$ cat src/rtl/reg_wb_ctrl.sv
// Register-file writeback controller: ALU and load-return arbitration with a thread init sequencer.
// Optional `WB_DEFER_CNT_EN adds a saturating ld_defer_cnt counter output.
module reg_wb_ctrl #(
  parameter int LD_FIFO_DEPTH = 4
) (
  input  logic        clk,
  input  logic        rst,
  input  logic        alu_vld,
  input  logic [2:0]  alu_trd,
  input  logic [4:0]  alu_rd,
  input  logic [31:0] alu_data,
  input  logic        ld_vld,
  input  logic [2:0]  ld_trd,
  input  logic [4:0]  ld_rd,
  input  logic [31:0] ld_data,
  output logic        ld_rdy,
  input  logic        init_req,
  input  logic [2:0]  init_trd_in,
  input  logic [31:0] init_data_in,
  output logic        init_ack,
  output logic        wr_en,
  output logic [2:0]  wr_trd,
  output logic [4:0]  reg_wr,
  output logic [31:0] wr_data,
  output logic        init,
  output logic [2:0]  init_trd,
  output logic [31:0] init_data,
  output logic [4:0]  ld_cnt
`ifdef WB_DEFER_CNT_EN
  ,
  output logic [15:0] ld_defer_cnt
`endif
);

  localparam int PTR_W = (LD_FIFO_DEPTH > 1) ? $clog2(LD_FIFO_DEPTH) : 1;

  typedef enum logic [1:0] {ST_IDLE, ST_DRAIN, ST_ISSUE} state_t;

  typedef struct packed {
    logic [2:0]  trd;
    logic [4:0]  rd;
    logic [31:0] data;
  } ld_entry_t;

  ld_entry_t        r_mem [LD_FIFO_DEPTH];
  logic [PTR_W-1:0] r_wptr;
  logic [PTR_W-1:0] r_rptr;
  logic [4:0]       r_cnt;
  state_t           r_state;
  state_t           w_next_state;
  logic             w_capture;
  logic [2:0]       r_cap_trd;
  logic [31:0]      r_cap_data;

  logic             r_wr_en;
  logic [2:0]       r_wr_trd;
  logic [4:0]       r_reg_wr;
  logic [31:0]      r_wr_data;
  logic             r_init;
  logic             r_init_ack;
  logic [2:0]       r_init_trd;
  logic [31:0]      r_init_data;

  logic             w_issue;
  logic             w_ld_rdy;
  logic             w_push;
  logic             w_pop;
  ld_entry_t        w_head;
  logic             w_sel_vld;
  logic [2:0]       w_sel_trd;
  logic [4:0]       w_sel_rd;
  logic [31:0]      w_sel_data;
  logic             w_wr;

  assign w_issue  = (r_state == ST_ISSUE);
  assign w_ld_rdy = ~rst & (r_cnt < 5'(LD_FIFO_DEPTH)) & (r_state == ST_IDLE);
  assign w_push   = ld_vld & w_ld_rdy;
  assign w_pop    = (r_cnt != 5'd0) & ~alu_vld & ~w_issue;
  assign w_head   = r_mem[r_rptr];

  // The ack cycle blocks re-capture so a requester still holding init_req is not served twice.
  always_comb begin
    w_next_state = r_state;
    w_capture    = 1'b0;
    case (r_state)
      ST_IDLE: begin
        if (init_req && !r_init_ack) begin
          w_next_state = ST_DRAIN;
          w_capture    = 1'b1;
        end
      end
      ST_DRAIN: begin
        if ((r_cnt == 5'd0) && !alu_vld) w_next_state = ST_ISSUE;
      end
      ST_ISSUE: w_next_state = ST_IDLE;
      default:  w_next_state = ST_IDLE;
    endcase
  end

  always_ff @(posedge clk) begin
    if (rst) r_state <= ST_IDLE;
    else     r_state <= w_next_state;
  end

  always_ff @(posedge clk) begin
    if (rst) begin
      r_cap_trd  <= '0;
      r_cap_data <= '0;
    end else if (w_capture) begin
      r_cap_trd  <= init_trd_in;
      r_cap_data <= init_data_in;
    end
  end

  always_ff @(posedge clk) begin
    if (w_push) r_mem[r_wptr] <= '{trd: ld_trd, rd: ld_rd, data: ld_data};
  end

  always_ff @(posedge clk) begin
    if (rst) begin
      r_wptr <= '0;
      r_rptr <= '0;
      r_cnt  <= '0;
    end else begin
      if (w_push) r_wptr <= r_wptr + PTR_W'(1);
      if (w_pop)  r_rptr <= r_rptr + PTR_W'(1);
      r_cnt <= r_cnt + 5'(w_push) - 5'(w_pop);
    end
  end

  always_comb begin
    w_sel_vld  = 1'b0;
    w_sel_trd  = '0;
    w_sel_rd   = '0;
    w_sel_data = '0;
    if (!w_issue) begin
      if (alu_vld) begin
        w_sel_vld  = 1'b1;
        w_sel_trd  = alu_trd;
        w_sel_rd   = alu_rd;
        w_sel_data = alu_data;
      end else if (w_pop) begin
        w_sel_vld  = 1'b1;
        w_sel_trd  = w_head.trd;
        w_sel_rd   = w_head.rd;
        w_sel_data = w_head.data;
      end
    end
  end

  // r0 and r1 are architecturally fixed, so writes to them are dropped here.
  assign w_wr = w_sel_vld & (w_sel_rd > 5'd1);

  always_ff @(posedge clk) begin
    if (rst) begin
      r_wr_en     <= 1'b0;
      r_wr_trd    <= '0;
      r_reg_wr    <= '0;
      r_wr_data   <= '0;
      r_init      <= 1'b0;
      r_init_ack  <= 1'b0;
      r_init_trd  <= '0;
      r_init_data <= '0;
    end else begin
      r_wr_en    <= w_wr;
      r_init     <= w_issue;
      r_init_ack <= w_issue;
      if (w_wr) begin
        r_wr_trd  <= w_sel_trd;
        r_reg_wr  <= w_sel_rd;
        r_wr_data <= w_sel_data;
      end
      if (w_issue) begin
        r_init_trd  <= r_cap_trd;
        r_init_data <= r_cap_data;
      end
    end
  end

`ifdef WB_DEFER_CNT_EN
  logic [15:0] r_defer_cnt;

  always_ff @(posedge clk) begin
    if (rst) r_defer_cnt <= '0;
    else if ((r_cnt != 5'd0) && !w_pop && (r_defer_cnt != 16'hFFFF))
      r_defer_cnt <= r_defer_cnt + 16'd1;
  end

  assign ld_defer_cnt = r_defer_cnt;
`endif

  assign ld_rdy    = w_ld_rdy;
  assign ld_cnt    = r_cnt;
  assign wr_en     = r_wr_en;
  assign wr_trd    = r_wr_trd;
  assign reg_wr    = r_reg_wr;
  assign wr_data   = r_wr_data;
  assign init      = r_init;
  assign init_ack  = r_init_ack;
  assign init_trd  = r_init_trd;
  assign init_data = r_init_data;

endmodule

$ cat config.mk
export PLATFORM = asap7
export DESIGN_NAME = reg_wb_ctrl
export DESIGN_NICKNAME = d
export VERILOG_FILES = /design/src/rtl/reg_wb_ctrl.sv
export SDC_FILE = /design/constraint.sdc
export NUM_CORES = 1
export LEC_CHECK = 0
export ABC_CLOCK_PERIOD_IN_PS = 296
export BUFFER_PORTS_ARGS = -buffer_cell BUFx4_ASAP7_75t_R
export CORE_ASPECT_RATIO = 2
export CORE_UTILIZATION = 25
export CORNER = BC
export CTS_CLUSTER_SIZE = 24
export DETAILED_ROUTE_END_ITERATION = 8
export PLACE_DENSITY = 0.52
export SLEW_MARGIN = 10
export SYNTH_ARGS = -nofsm -noshare
export SYNTH_HDL_FRONTEND = slang
export SYNTH_SLANG_ARGS = --single-unit
export TNS_END_PERCENT = 10
$ cat constraint.sdc
# times in ps, capacitances in fF
create_clock -name clk -period 296 [get_ports clk]
set_clock_uncertainty 15 [all_clocks]
set_input_delay 59.2 -clock clk [delete_from_list [all_inputs] [get_ports clk]]
set_output_delay 59.2 -clock clk [all_outputs]
set_load 5 [all_outputs]
## After elaboration in Yosys (flattened, before gate mapping)

Memories as Yosys holds them, arrays and structs flattened. A register that Yosys moved wholly into a read port is not among the register bits.
Cells that the tools add are included.

| cells by class | value |
|---|---|
| add/sub/neg operators | 4 |
| magnitude comparators | 2 |
| equal/unequal tests | 4 |
| mux-type cells | 21 |
| bitwise gates (word level) | 9 |
| reduce and logical (&&, ||, !) cells | 8 |

Operator list:

| cell | number |
|---|---|
| 32-bit two-way mux | 3 |
| 5-bit two-way mux | 3 |
| 3-bit two-way mux | 3 |
| 2-bit two-way mux | 4 |
| 1-bit two-way mux | 7 |
| 1-bit AND | 6 |
| 5-bit by 1-bit adder with 5-bit output | 1 |
| 5-bit by 1-bit > comparator with 1-bit output, second input constant | 1 |
| 5-bit logical NOT | 1 |
| 5-bit by 3-bit < comparator with 1-bit output, second input constant | 1 |
| 5-bit nonzero test | 1 |
| 5-bit by 1-bit subtractor with 5-bit output | 1 |
| 2-bit by 1-bit adder with 2-bit output, second input constant | 2 |
| 2-bit one-hot mux with 2 select lines | 1 |
| 1-bit NOT | 3 |
| 2-bit by 1-bit equality test with 1-bit output, second input constant | 1 |
| 2-bit equality test, second input constant | 1 |
| 1-bit logical AND | 2 |
| 1-bit logical NOT | 2 |
| 2-bit logical NOT | 1 |
| 2-bit by 1-bit != test with 1-bit output, second input constant | 1 |
| 2-bit != test, second input constant | 1 |
| 2-bit AND reduction | 1 |

| storage, ports and cells | value |
|---|---|
| bits in registers | 123 |
| memory bits (writable) | 160 |
| bits of input ports | 120 |
| output and inout bits | 84 |
| logic and storage cells | 62 |
| memories kept | 1 |

Memories:

| name | words | bits a word | rd ports | clocked after memory_dff | wr ports | line | RTL |
|---|---|---|---|---|---|---|---|
| r_mem | 4 | 40 | 1 | 1 | 1 | 45 | `ld_entry_t r_mem [LD_FIFO_DEPTH];` |

## Longest topological paths before layout

Gate-level depths: netlist (run 1).

| depth | value |
|---|---|
| depth after elaboration | 8 |
| mapped depth | 11 |
| mapped depth without buffers | 10 |

## Least setup slack after synthesis (run 1)

No wires, ideal clock.

| timing | value |
|---|---|
| path kind | flip-flop to flip-flop |
| start | register r_cnt[1], in the netlist ld_cnt[1] |
| end | register r_cnt[2], in the netlist ld_cnt[2] |
| library setup time | 15.0 ps |
| arrival | 264.6 ps |
| required time | 266.0 ps |
| setup slack | 1.4 ps |
| stages on the path, launching flop included | 11 |
| path buffers | 1 |
| period minus slack after synthesis | 294.6 ps |
| cells stage by stage | DFFHQNx1 INVx1 OR5x1 AND3x2 BUFx6f XNOR2x2 NOR2x1 FAx1 XNOR2x2 XNOR2x2 AND2x2 |

| between the ends | value |
|---|---|
| longest elaborated chain between the ends | 6 |

RTL lines:

| element | line | RTL |
|---|---|---|
| start, declared | 48 | `logic [4:0] r_cnt;` |
| start signal, assigned | 127 | `r_cnt <= r_cnt + 5'(w_push) - 5'(w_pop);` |
| 5-bit by 3-bit < comparator with 1-bit output | 76 | `assign w_ld_rdy = ~rst & (r_cnt < 5'(LD_FIFO_DEPTH)) & (r_state == ST_IDLE);` |
| 1-bit AND (2 in series) | 76 |  |
| 1-bit AND | 77 | `assign w_push = ld_vld & w_ld_rdy;` |
| 5-bit by 1-bit adder with 5-bit output | 127 |  |
| 5-bit by 1-bit subtractor with 5-bit output * | 127 |  |

Mark *: on every way between the ends. The rest lies on a longest branch, timed or not.
A chain may end at the register's enable or synchronous reset.

==> metrics.md, run 1 <==
| Metric | Value |
|---|---|
| Status | `complete, no violations` |
| WL/cell | `2.20 um` |
| Final Instance Count excl. Fillers | `1,951` |
| I/O pin total | `204` |
| CTS Buffer Depth | `3` |
| CTS Buf Count | `16` |
| Register area share after synthesis | `45.2%` |
| Max VDD drop | `6.62 mV` |
| Cell row count | `141` |
| Largest family of logic cells by synthesized area | `compound AO/OA/AOI/OAI gates` |
| Asr flop ratio synth | `0%` |
| Cts repair resizes | `0` |
| Iter 0 DRT Violations | `225` |
| Mapped Nets | `1,564` |
| Synthesized-area fraction occupied by and/or/nand/nor cells | `18.5%` |
| Synth Flop Type | `DFFHQNx1` |
| CP Class | `reg2reg` |
| Worst slew margin | `50.0%` |
| Clk pin slew, worst setup/hold paths | `16 ps` |
| Final GP Congestion | `0.539` |
| Vias in the first global route | `11,700` |
| CP Buf/Inv Count | `1` |
| Post-synthesis xor/xnor area fraction | `0.610%` |
| Hold slack | `5.73 ps` |
| Yosys warnings | `1` |
| Minimum clock period | `286 ps` |
| Max frequency | `3.50 GHz` |
| Vias/cell | `6.48` |
| Max_cap viols | `0` |
| Post-synthesis sequential element count | `285` |
| Crit path required time | `341 ps` |
| Routed WL | `4.30 mm` |
| Wl on M2 | `1.76 mm` |
| Worst Tran Pin Value | `160 ps` |
| Adder-cell share of the synthesized area | `0.111%` |
| Crit path cell chain | `BUFx24, OA211x2, AO21x1, AO22x1, OA211x2, AO21x2` |
| Vias | `12,600` |
| Clk Latency, worst-skew pair | `66 ps` |
| # DRC | `0` |
| RSZ-0062 raised after global routing | `no` |
| First-pass GRT wire length | `6.52 mm` |
| Crit end category | `flop` |
| TritonCTS clock tree | `built` |
| Final #Nets | `1,782` |
| Critical-path top delay cell | `DFFHQNx3` |
| IO buf count | `203` |
| Synthesized cell area | `184 um^2` |
| Core area | `728 um^2` |
| Final worst-path cycle share | `96.6%` |
| Detailed Routing Iterations Pass 1 | `4` |
| Endpoints failing setup | `0` |
| Distinct cell type count after synthesis | `31` |
| Post-Synthesis Cells | `1,443` |
| Clock sinks | `285` |
| Crit Path Max Fanout | `56` |
| Most frequent CP cell | `OA211x2` |
| Ant. Diodes | `0` |
| Fin. Hold Viols | `0` |
| Layout cell share with drive strength beyond 1 | `33.4%` |
| Synthesized area per cell | `0.128 um^2` |
| Complex-gate fraction of the synthesized area | `26.3%` |
| ANT nets after route | `0` |
| Starting Density | `25.3%` |
| Area delta synth->final | `19.5%` |
| Total Power | `5960 uW` |
| Startpoint Class | `flop` |
| Routed wl M3 | `2.11 mm` |
| Slew Limit Fails | `0` |
| M4 routed WL | `326 um` |
| H-tree Lvls | `1` |
| CTS Root Cell | `BUFx8` |
| Post-Route Setup TNS | `0 ps` |
| Worst stage delay on the critical path | `77 ps` |
| Die area | `855 um^2` |
| Pleak | `0.137 uW` |
| Largest net degree at the start of global routing | `85` |
| Chip Width | `21.2 um` |
| Pwr dens | `27,100 mW/mm^2` |
| Worst min path class | `in2reg` |
| WP data arrival | `331 ps` |
| Total gr overflow | `0` |
| Placed Cells | `1,852` |
| CP top delay family | `compound AO/OA/AOI/OAI gates` |
| Fill count | `3,189` |
| Die height | `40.4 um` |
| DP HPWL | `3.08 mm` |
| Reg-to-reg setup timing slack | `10 ps` |
| Total GRT Usage | `5.95%` |
==> path summary, 6_finish.rpt <==
check | to | start | cells past startpoint
hold reg to reg | r_mem[0][7] | r_mem[0][7] | 2
setup / recovery | wr_data[18] | flop | 6
hold / removal | r_cap_data[18] | init_data_in[18] | 2
setup reg to reg | wr_data[18] | flop | 6
==> layout make-up <==
class | instances | area [um^2] | share of cell area (%)
Clock buffer | 23 | 6.02 | 2.74
Sequential cell | 285 | 83.1 | 37.8
Tap cell | 282 | 8.22 | 3.74
Inverter | 174 | 7.64 | 3.47
Clock inverter | 3 | 0.248 | 0.113
Multi-Input combinational cell | 868 | 83.9 | 38.2
Timing Repair Buffer | 316 | 30.7 | 14.0
==> synthesized netlist by cell type, types with 3 or more instances <==
cell type / instances / area (um^2)
BUFx2: 84 / 6.12
OR2x2: 3 / 0.262
BUFx3: 26 / 2.27
DFFHQNx1: 285 / 83.1
OA21x2: 3 / 0.306
AO21x2: 30 / 3.06
AO32x1: 4 / 0.467
XNOR2x2: 7 / 1.12
AND2x2: 8 / 0.700
AO21x1: 243 / 21.3
NOR2x1: 242 / 21.2
AND3x1: 8 / 0.700
INVx1: 172 / 7.52
AO22x2: 3 / 0.437
OA211x2: 151 / 17.6
BUFx6f: 5 / 0.729
AO22x1: 37 / 4.86
NAND2x1: 114 / 9.97
==> power by group <==
group          switching [uW]  internal, uW  leakage [uW]
Sequential                341          2220        0.0427
Combinational            1040          1260        0.0882
Clock                     518           572       0.00610
Total                    1900          4060         0.137
==> flip-flops by register name, summed over array words and instances, names as in the netlist, named ones only <==
register,flops
init_ack,1
init_data,32
init_trd,3
ld_cnt,5
r_cap_data,32
r_cap_trd,3
r_mem,160
r_rptr,2
r_state,2
r_wptr,2
reg_wr,5
wr_data,32
wr_en,1
wr_trd,3
==> placed cells by master (no fill, tap or decap), types with 5 or more instances in the layout <==
cell,count
XNOR2x2,7
DFFHQNx1,284
INVx1,172
BUFx16f,14
NAND2x1,114
AO21x1,243
BUFx4,203
AND3x2,5
BUFx3,25
AO21x2,30
NOR2x1,242
BUFx2,76
AND2x2,8
AO22x1,37
OA211x2,151
BUFx6f,14
==> per-stage QoR <==
| step | cell area [um^2] | utilization, % | setup WS, ps |
|---|---|---|---|
| final | 220 | 30.2 | 10.2 |
| after global routing | 220 | 30.2 | 12.1 |
| after CTS | 220 | 30.2 | 21.5 |
| after detailed placement | 208 | 28.6 | 16.4 |
| after global placement | 208 | 28.6 | 16.7 |
| after floorplan | 184 | - | 1.40 |
==> layer usage <==
metal	track usage [%]	share of wire, %	up-vias
M7	0	0	-
M6	0	0	0
M5	1.37	2.3	0
M4	1.57	7.6	44
M3	12.4	49	520
M2	13.5	41	6895
M1	-	-	5182
==> cells by family after synthesis <==
kind of cell             after synthesis
XOR/XNOR                               7
AND/OR/NAND/NOR                      386
AO/OA/AOI/OAI                        474
flip-flops                           285
adder cells (fa/ha/maj)                1
buffers and inverters                290
==> what timing repair did <==
item / CTS / global route
setup buffers: 0 / 0
hold buffers: 69 / 4
endpoints found under the hold margin: 189 / 4
No activity file was read; power rests on OpenSTA's default activity.
==> run 2: changes to the inputs <==
--- a/config.mk
+++ b/config.mk
@@ -12,7 +12,6 @@
 export CORNER = BC
 export CTS_CLUSTER_SIZE = 24
 export DETAILED_ROUTE_END_ITERATION = 8
-export PLACE_DENSITY = 0.52
 export SLEW_MARGIN = 10
 export SYNTH_ARGS = -nofsm -noshare
 export SYNTH_HDL_FRONTEND = slang
==> constraint.sdc (replaced) <==
# times in ps, capacitances in fF
create_clock -name clk -period 296 [get_ports clk]
set_clock_uncertainty 15 [all_clocks]
set_input_delay 0 -clock clk [delete_from_list [all_inputs] [get_ports clk]]
set_output_delay 0 -clock clk [all_outputs]
set_load 1 [all_outputs]
==> run 2 against run 1 <==
- count of clock-buffer cells in the layout grew 3
- final cell count increased by 25%
- non-clock buffer count up 495
- die area is the same
- core utilization grew 5.0 points
- critical path type unchanged
- largest cell class unchanged
- largest power group unchanged
==> metrics.md, run 2 (synthesized netlist as in run 1, its figures left out) <==
| Metric | Value |
|---|---|
| Area delta synth->final | `39.4%` |
| First-pass GRT wire length | `6.94 mm` |
| Startpoint Class | `flop` |
| Cell row count | `141` |
| Vias in the first global route | `13,300` |
| Psw | `1850 uW` |
| Register area | `83.1 um^2` |
| Power Internal | `4300 uW` |
| Largest net degree at the start of global routing | `85` |
| Final WS setup | `14.9 ps` |
| Fin. Hold Viols | `0` |
| CTS Buffer Depth | `3` |
| Most frequent cells in the layout | `BUFx2 (570), DFFHQNx1 (284), AO21x1 (243)` |
| Area of the multi-input gates | `83.9 um^2` |
| Clk Latency, worst-skew pair | `68 ps` |
| CTS Root Cell | `BUFx8` |
| Area after DPL | `208 um^2` |
| DP HPWL | `3.04 mm` |
| Final worst-path cycle share | `95.0%` |
| Place WS | `21.0 ps` |
| Pleak | `0.160 uW` |
| # DRC | `0` |
| RSZ-0062 raised after global routing | `no` |
| Post-Route Setup TNS | `0 ps` |
| Slew Limit Fails | `0` |
| CP Class | `reg2reg` |
| Placed Cells | `1,855` |
| IO buf count | `203` |
| Status | `complete, no violations` |
| Layout cell share with drive strength beyond 1 | `48.7%` |
| Final GP Congestion | `0.539` |
| Max frequency | `3.56 GHz` |
| ANT nets after route | `0` |
| Vias | `14,900` |
| Core Util, Final | `35.2%` |
| I/O pin total | `204` |
| M4 Use GR | `1.63%` |
| Worst min path class | `in2reg` |
| Total gr overflow | `0` |
| Fill count | `3,214` |
| Detailed Routing Iterations Pass 1 | `4` |
| CTS Buf Count | `16` |
| Sw Share | `30.2%` |
| Die area | `855 um^2` |
| Endpoints failing setup | `0` |
| Clk pin slew, worst setup/hold paths | `14 ps` |
| WL/cell | `1.87 um` |
| Final Cell Area | `256 um^2` |
| Max reg flops | `160` |
| Crit end category | `flop` |
| Worst slew margin | `49.9%` |
| Setup bufs post-CTS | `0` |
| M3 track demand over resource | `13.4%` |
| Biggest register | `r_mem` |
| Most common cell after layout, fill and taps aside | `BUFx2` |
| Sequential share of power | `41.5%` |
| Power share of the combinational group | `40.3%` |
| Die height | `40.4 um` |
| Crit path required time | `342 ps` |
| Core area | `728 um^2` |
| Final Instance Count excl. Fillers | `2,447` |
| Crit Path Max Fanout | `22` |
| Ant. Diodes | `0` |
| Gr busiest metal | `M2` |
| Vias/cell | `6.08` |
| Max VDD drop | `6.23 mV` |
| Pwr dens | `24,000 mW/mm^2` |
| Minimum clock period | `281 ps` |
| WP data arrival | `328 ps` |
| Routed WL | `4.58 mm` |
| Total GRT Usage | `6.18%` |
| H-tree Lvls | `1` |
| Chip Width | `21.2 um` |
| Worst Tran Pin Value | `160 ps` |
| Clock sinks | `285` |
| TritonCTS clock tree | `built` |
| M2 Use GR | `13.7%` |
| Clock network fraction of design power | `18.2%` |
| Starting Density | `25.3%` |
| Final #Nets | `2,277` |
| Iter 0 DRT Violations | `173` |
| Max_cap viols | `0` |
## run 2: final cells by class
class	instances	area share, %
Tap cell	282	3.21
Multi-Input combinational cell	868	32.7
Clock inverter	1	0.136
Timing Repair Buffer	811	26.0
Sequential cell	285	32.4
Clock buffer	26	2.50
Inverter	174	2.98
## run 2: stage by stage
| step | total power, uW | hold slack (ps) |
|---|---|---|
| final | 6150 | 0.772 |
| after global routing | 6350 | 0.0850 |
| after CTS | 6060 | -33.2 |
| after detailed placement | 4790 | 8.29 |
| after global placement | 4780 | 8.17 |
| after floorplan | 4400 | -11.4 |
## run 2: power groups by stage
stage               sequential [uW]  combinational (uW)  clock (uW)
CTS                            2560                2370        1130
floorplan                      2580                1820           0
detailed placement             2610                2180           0
finish                         2550                2480        1120
global route                   2580                2600        1170
global placement               2600                2170           0
## run 2: what timing repair did
action	in CTS	in global routing
hold buffers	380	185
hold endpoints to repair	244	82
gates resized for setup	0	0
## run 2: final timing paths
path	cells after the start	slack [ps]	from	end
min reg2reg	2	35	r_mem[3][9]	r_mem[3][9]
max	9	15	ld_cnt[2]	r_mem[3][24]
min	6	0.8	alu_rd[0]	reg_wr[0]
max reg2reg	9	15	ld_cnt[2]	r_mem[3][24]
## run 2: worst max-delay path: stages, from the launching register on
cell and delay, ps:
DFFHQNx1 53, AND3x1 26, AND5x1 31, BUFx2 18, BUFx3 17, AND3x2 38
BUFx6f 27, NOR2x1 10, AO21x1 16, BUFx2 13
## run 2: per-layer routing
metal | vias up | wire [um]
M1 | 6173 | -
M2 | 8015 | 1800
M3 | 637 | 2350
M4 | 45 | 356
M5 | 0 | 84
M6 | 0 | 0
M7 | - | 0
==> run 3: changes to the inputs <==
--- a/config.mk
+++ b/config.mk
@@ -5,7 +5,7 @@
 export SDC_FILE = /design/constraint.sdc
 export NUM_CORES = 1
 export LEC_CHECK = 0
-export ABC_CLOCK_PERIOD_IN_PS = 296
+export ABC_CLOCK_PERIOD_IN_PS = 350
 export BUFFER_PORTS_ARGS = -buffer_cell BUFx4_ASAP7_75t_R
 export CORE_ASPECT_RATIO = 2
 export CORE_UTILIZATION = 25
==> constraint.sdc (replaced) <==
# times in ps, capacitances in fF
create_clock -name clk -period 350 [get_ports clk]
set_clock_uncertainty 15 [all_clocks]
set_input_delay 0 -clock clk [delete_from_list [all_inputs] [get_ports clk]]
set_output_delay 0 -clock clk [all_outputs]
set_load 1 [all_outputs]
==> run 3 against run 2 <==
- the run now ends with hold timing unresolved
- non-clock buffer count rose by 15
- critical path type unchanged
- maximum frequency is 8.7% lower
- die area unchanged
- count of clock-buffer cells in the layout fell by 3
- largest power group unchanged
- register-to-register slack better by 27 ps
- combinational power shrank 16%
- power shrank 14%
- via count barely moved
- highest routed layer unchanged
- global-route usage is essentially flat
- final cell count rose by 0.61%
==> metrics.md, run 3 (synthesized netlist as in run 1, its figures left out) <==
| Metric | Value |
|---|---|
| Worst min path class | `in2reg` |
| Max frequency | `3.25 GHz` |
| Gr busiest metal | `M2` |
| Sw Share | `30.3%` |
| Core area | `728 um^2` |
| Clock network fraction of design power | `18.8%` |
| Power share of the combinational group | `39.8%` |
| Biggest register | `r_mem` |
| Final worst-path cycle share | `87.9%` |
| Ant. Diodes | `0` |
| CTS Buffer Depth | `3` |
| Hold slack | `-1.43 ps` |
| DP HPWL | `3.00 mm` |
| Layout cell share with drive strength beyond 1 | `49.0%` |
| H-tree Lvls | `1` |
| Iter 0 DRT Violations | `204` |
| Hold Path Stages | `5` |
| Failing checks | `hold timing` |
| Worst stage delay on the critical path | `86 ps` |
| Most frequent CP cell | `OA211x2` |
| First-pass GRT wire length | `6.93 mm` |
| CP top delay family | `compound AO/OA/AOI/OAI gates` |
| Max VDD drop | `5.25 mV` |
| Area delta synth->final | `39.8%` |
| # DRC | `0` |
| Crit end category | `flop` |
| Cts repair resizes | `0` |
| Instance count on the critical path | `7` |
| M4 Use GR | `1.64%` |
| Endpoints failing setup | `0` |
| Die area | `855 um^2` |
| Status | `finished, violations left` |
| Psw | `1590 uW` |
| Max_cap viols | `0` |
| Die height | `40.4 um` |
| Most frequent cells in the layout | `BUFx2 (587), DFFHQNx1 (284), AO21x1 (243)` |
| Startpoint Class | `flop` |
| Crit path cell chain | `BUFx6f, OA211x2, AO21x1, AO22x1, BUFx2, OA211x2, AO21x2` |
| Max reg flops | `160` |
| Routed WL | `4.62 mm` |
| CTS Buf Count | `17` |
| Most common cell after layout, fill and taps aside | `BUFx2` |
| Chip Width | `21.2 um` |
| Crit path required time | `395 ps` |
| Largest net degree at the start of global routing | `85` |
| Total gr overflow | `0` |
| Clk Latency, worst-skew pair | `66 ps` |
| Minimum clock period | `308 ps` |
| Detailed Routing Iterations Pass 1 | `4` |
| Post-Route Setup TNS | `0 ps` |
| RSZ-0062 raised after global routing | `no` |
| Sequential share of power | `41.4%` |
| Final #Nets | `2,293` |
| IO buf count | `203` |
| Vias in the first global route | `13,400` |
| CP Class | `reg2reg` |
| WP data arrival | `353 ps` |
| Pwr dens | `20,400 mW/mm^2` |
| Core Util, Final | `35.3%` |
| Slew Limit Fails | `0` |
| Worst slew margin | `43.1%` |
| Final GP Congestion | `0.549` |
| Total Power | `5260 uW` |
| Critical-path top delay cell | `DFFHQNx3` |
| Cell row count | `141` |
| CTS Root Cell | `BUFx8` |
| Worst r2r path cells | `7` |
| WL/cell | `1.88 um` |
| Starting Density | `25.3%` |
| Total GRT Usage | `6.22%` |
| Vias/cell | `6.04` |
| M3 track demand over resource | `13.5%` |
| Fin. Hold Viols | `1` |
| TritonCTS clock tree | `built` |
| Power Internal | `3670 uW` |
| Clk pin slew, worst setup/hold paths | `17 ps` |
| Clock sinks | `285` |
| M2 Use GR | `13.6%` |
| Crit Path Max Fanout | `52` |
| Worst Tran Pin Value | `182 ps` |
| CP Buf/Inv Count | `2` |
| Vias | `14,900` |
| Pleak | `0.160 uW` |
| ANT nets after route | `0` |
| I/O pin total | `204` |
run 3: power by group through the flow:
stage                     registers [uW]  logic, uW  clock network [uW]
final                               2180       2090                 990
after global routing                2200       2200                1040
after CTS                           2180       1980                1010
after detailed placement            2220       1810                   0
after global placement              2220       1800                   0
after floorplan                     2180       1540                   0
run 3: repair_timing:
action,4_1_cts,5_1_grt
hold endpoints to repair,244,80
hold buffers,378,208
setup endpoints to repair,0,0
setup buffers,0,0
run 3: final cells by class:
cell class                      count  area [um^2]
Clock inverter                      4        0.510
Clock buffer                       23         6.43
Fill cell                        3257          471
Multi-Input combinational cell    868         83.9
Tap cell                          282         8.22
Inverter                          174         7.64
Timing Repair Buffer              826         67.4
Sequential cell                   285         83.1
run 3: path summary, 6_finish.rpt:
path                                     to  startpoint  slack [ps]
worst max-delay path            wr_data[11]        flop          42
worst min-delay path              r_wptr[1]         rst          -1
worst max register to register  wr_data[11]        flop          42
worst min register to register         flop   r_rptr[1]          31
run 3: metal layers:
layer / up-vias / share of wire (%) / wire length (um)
M1: 6204 / - / -
M2: 7983 / 39 / 1800
M3: 630 / 51 / 2350
M4: 57 / 8.1 / 375
M5: 0 / 2.0 / 91
M6: 0 / 0 / 0
M7: - / 0 / 0
run 3: worst register-to-register path, delay by kind of cell (launching register included):
family,cells,stage delay (ps)
DFF,1,86
AOI/OAI and AO/OA,5,149
buffers and inverters,2,52
run 3: through the flow:
stage	instances	area, um^2	worst slack [ps]	hold slack [ps]
after floorplan	1443	184	71.4	-11.4
after global placement	1849	208	52.2	8.18
after detailed placement	1849	208	52.4	8.32
after CTS	2254	242	51.0	-58.9
after global routing	2462	257	35.2	0.567
final	2462	257	42.2	-1.43
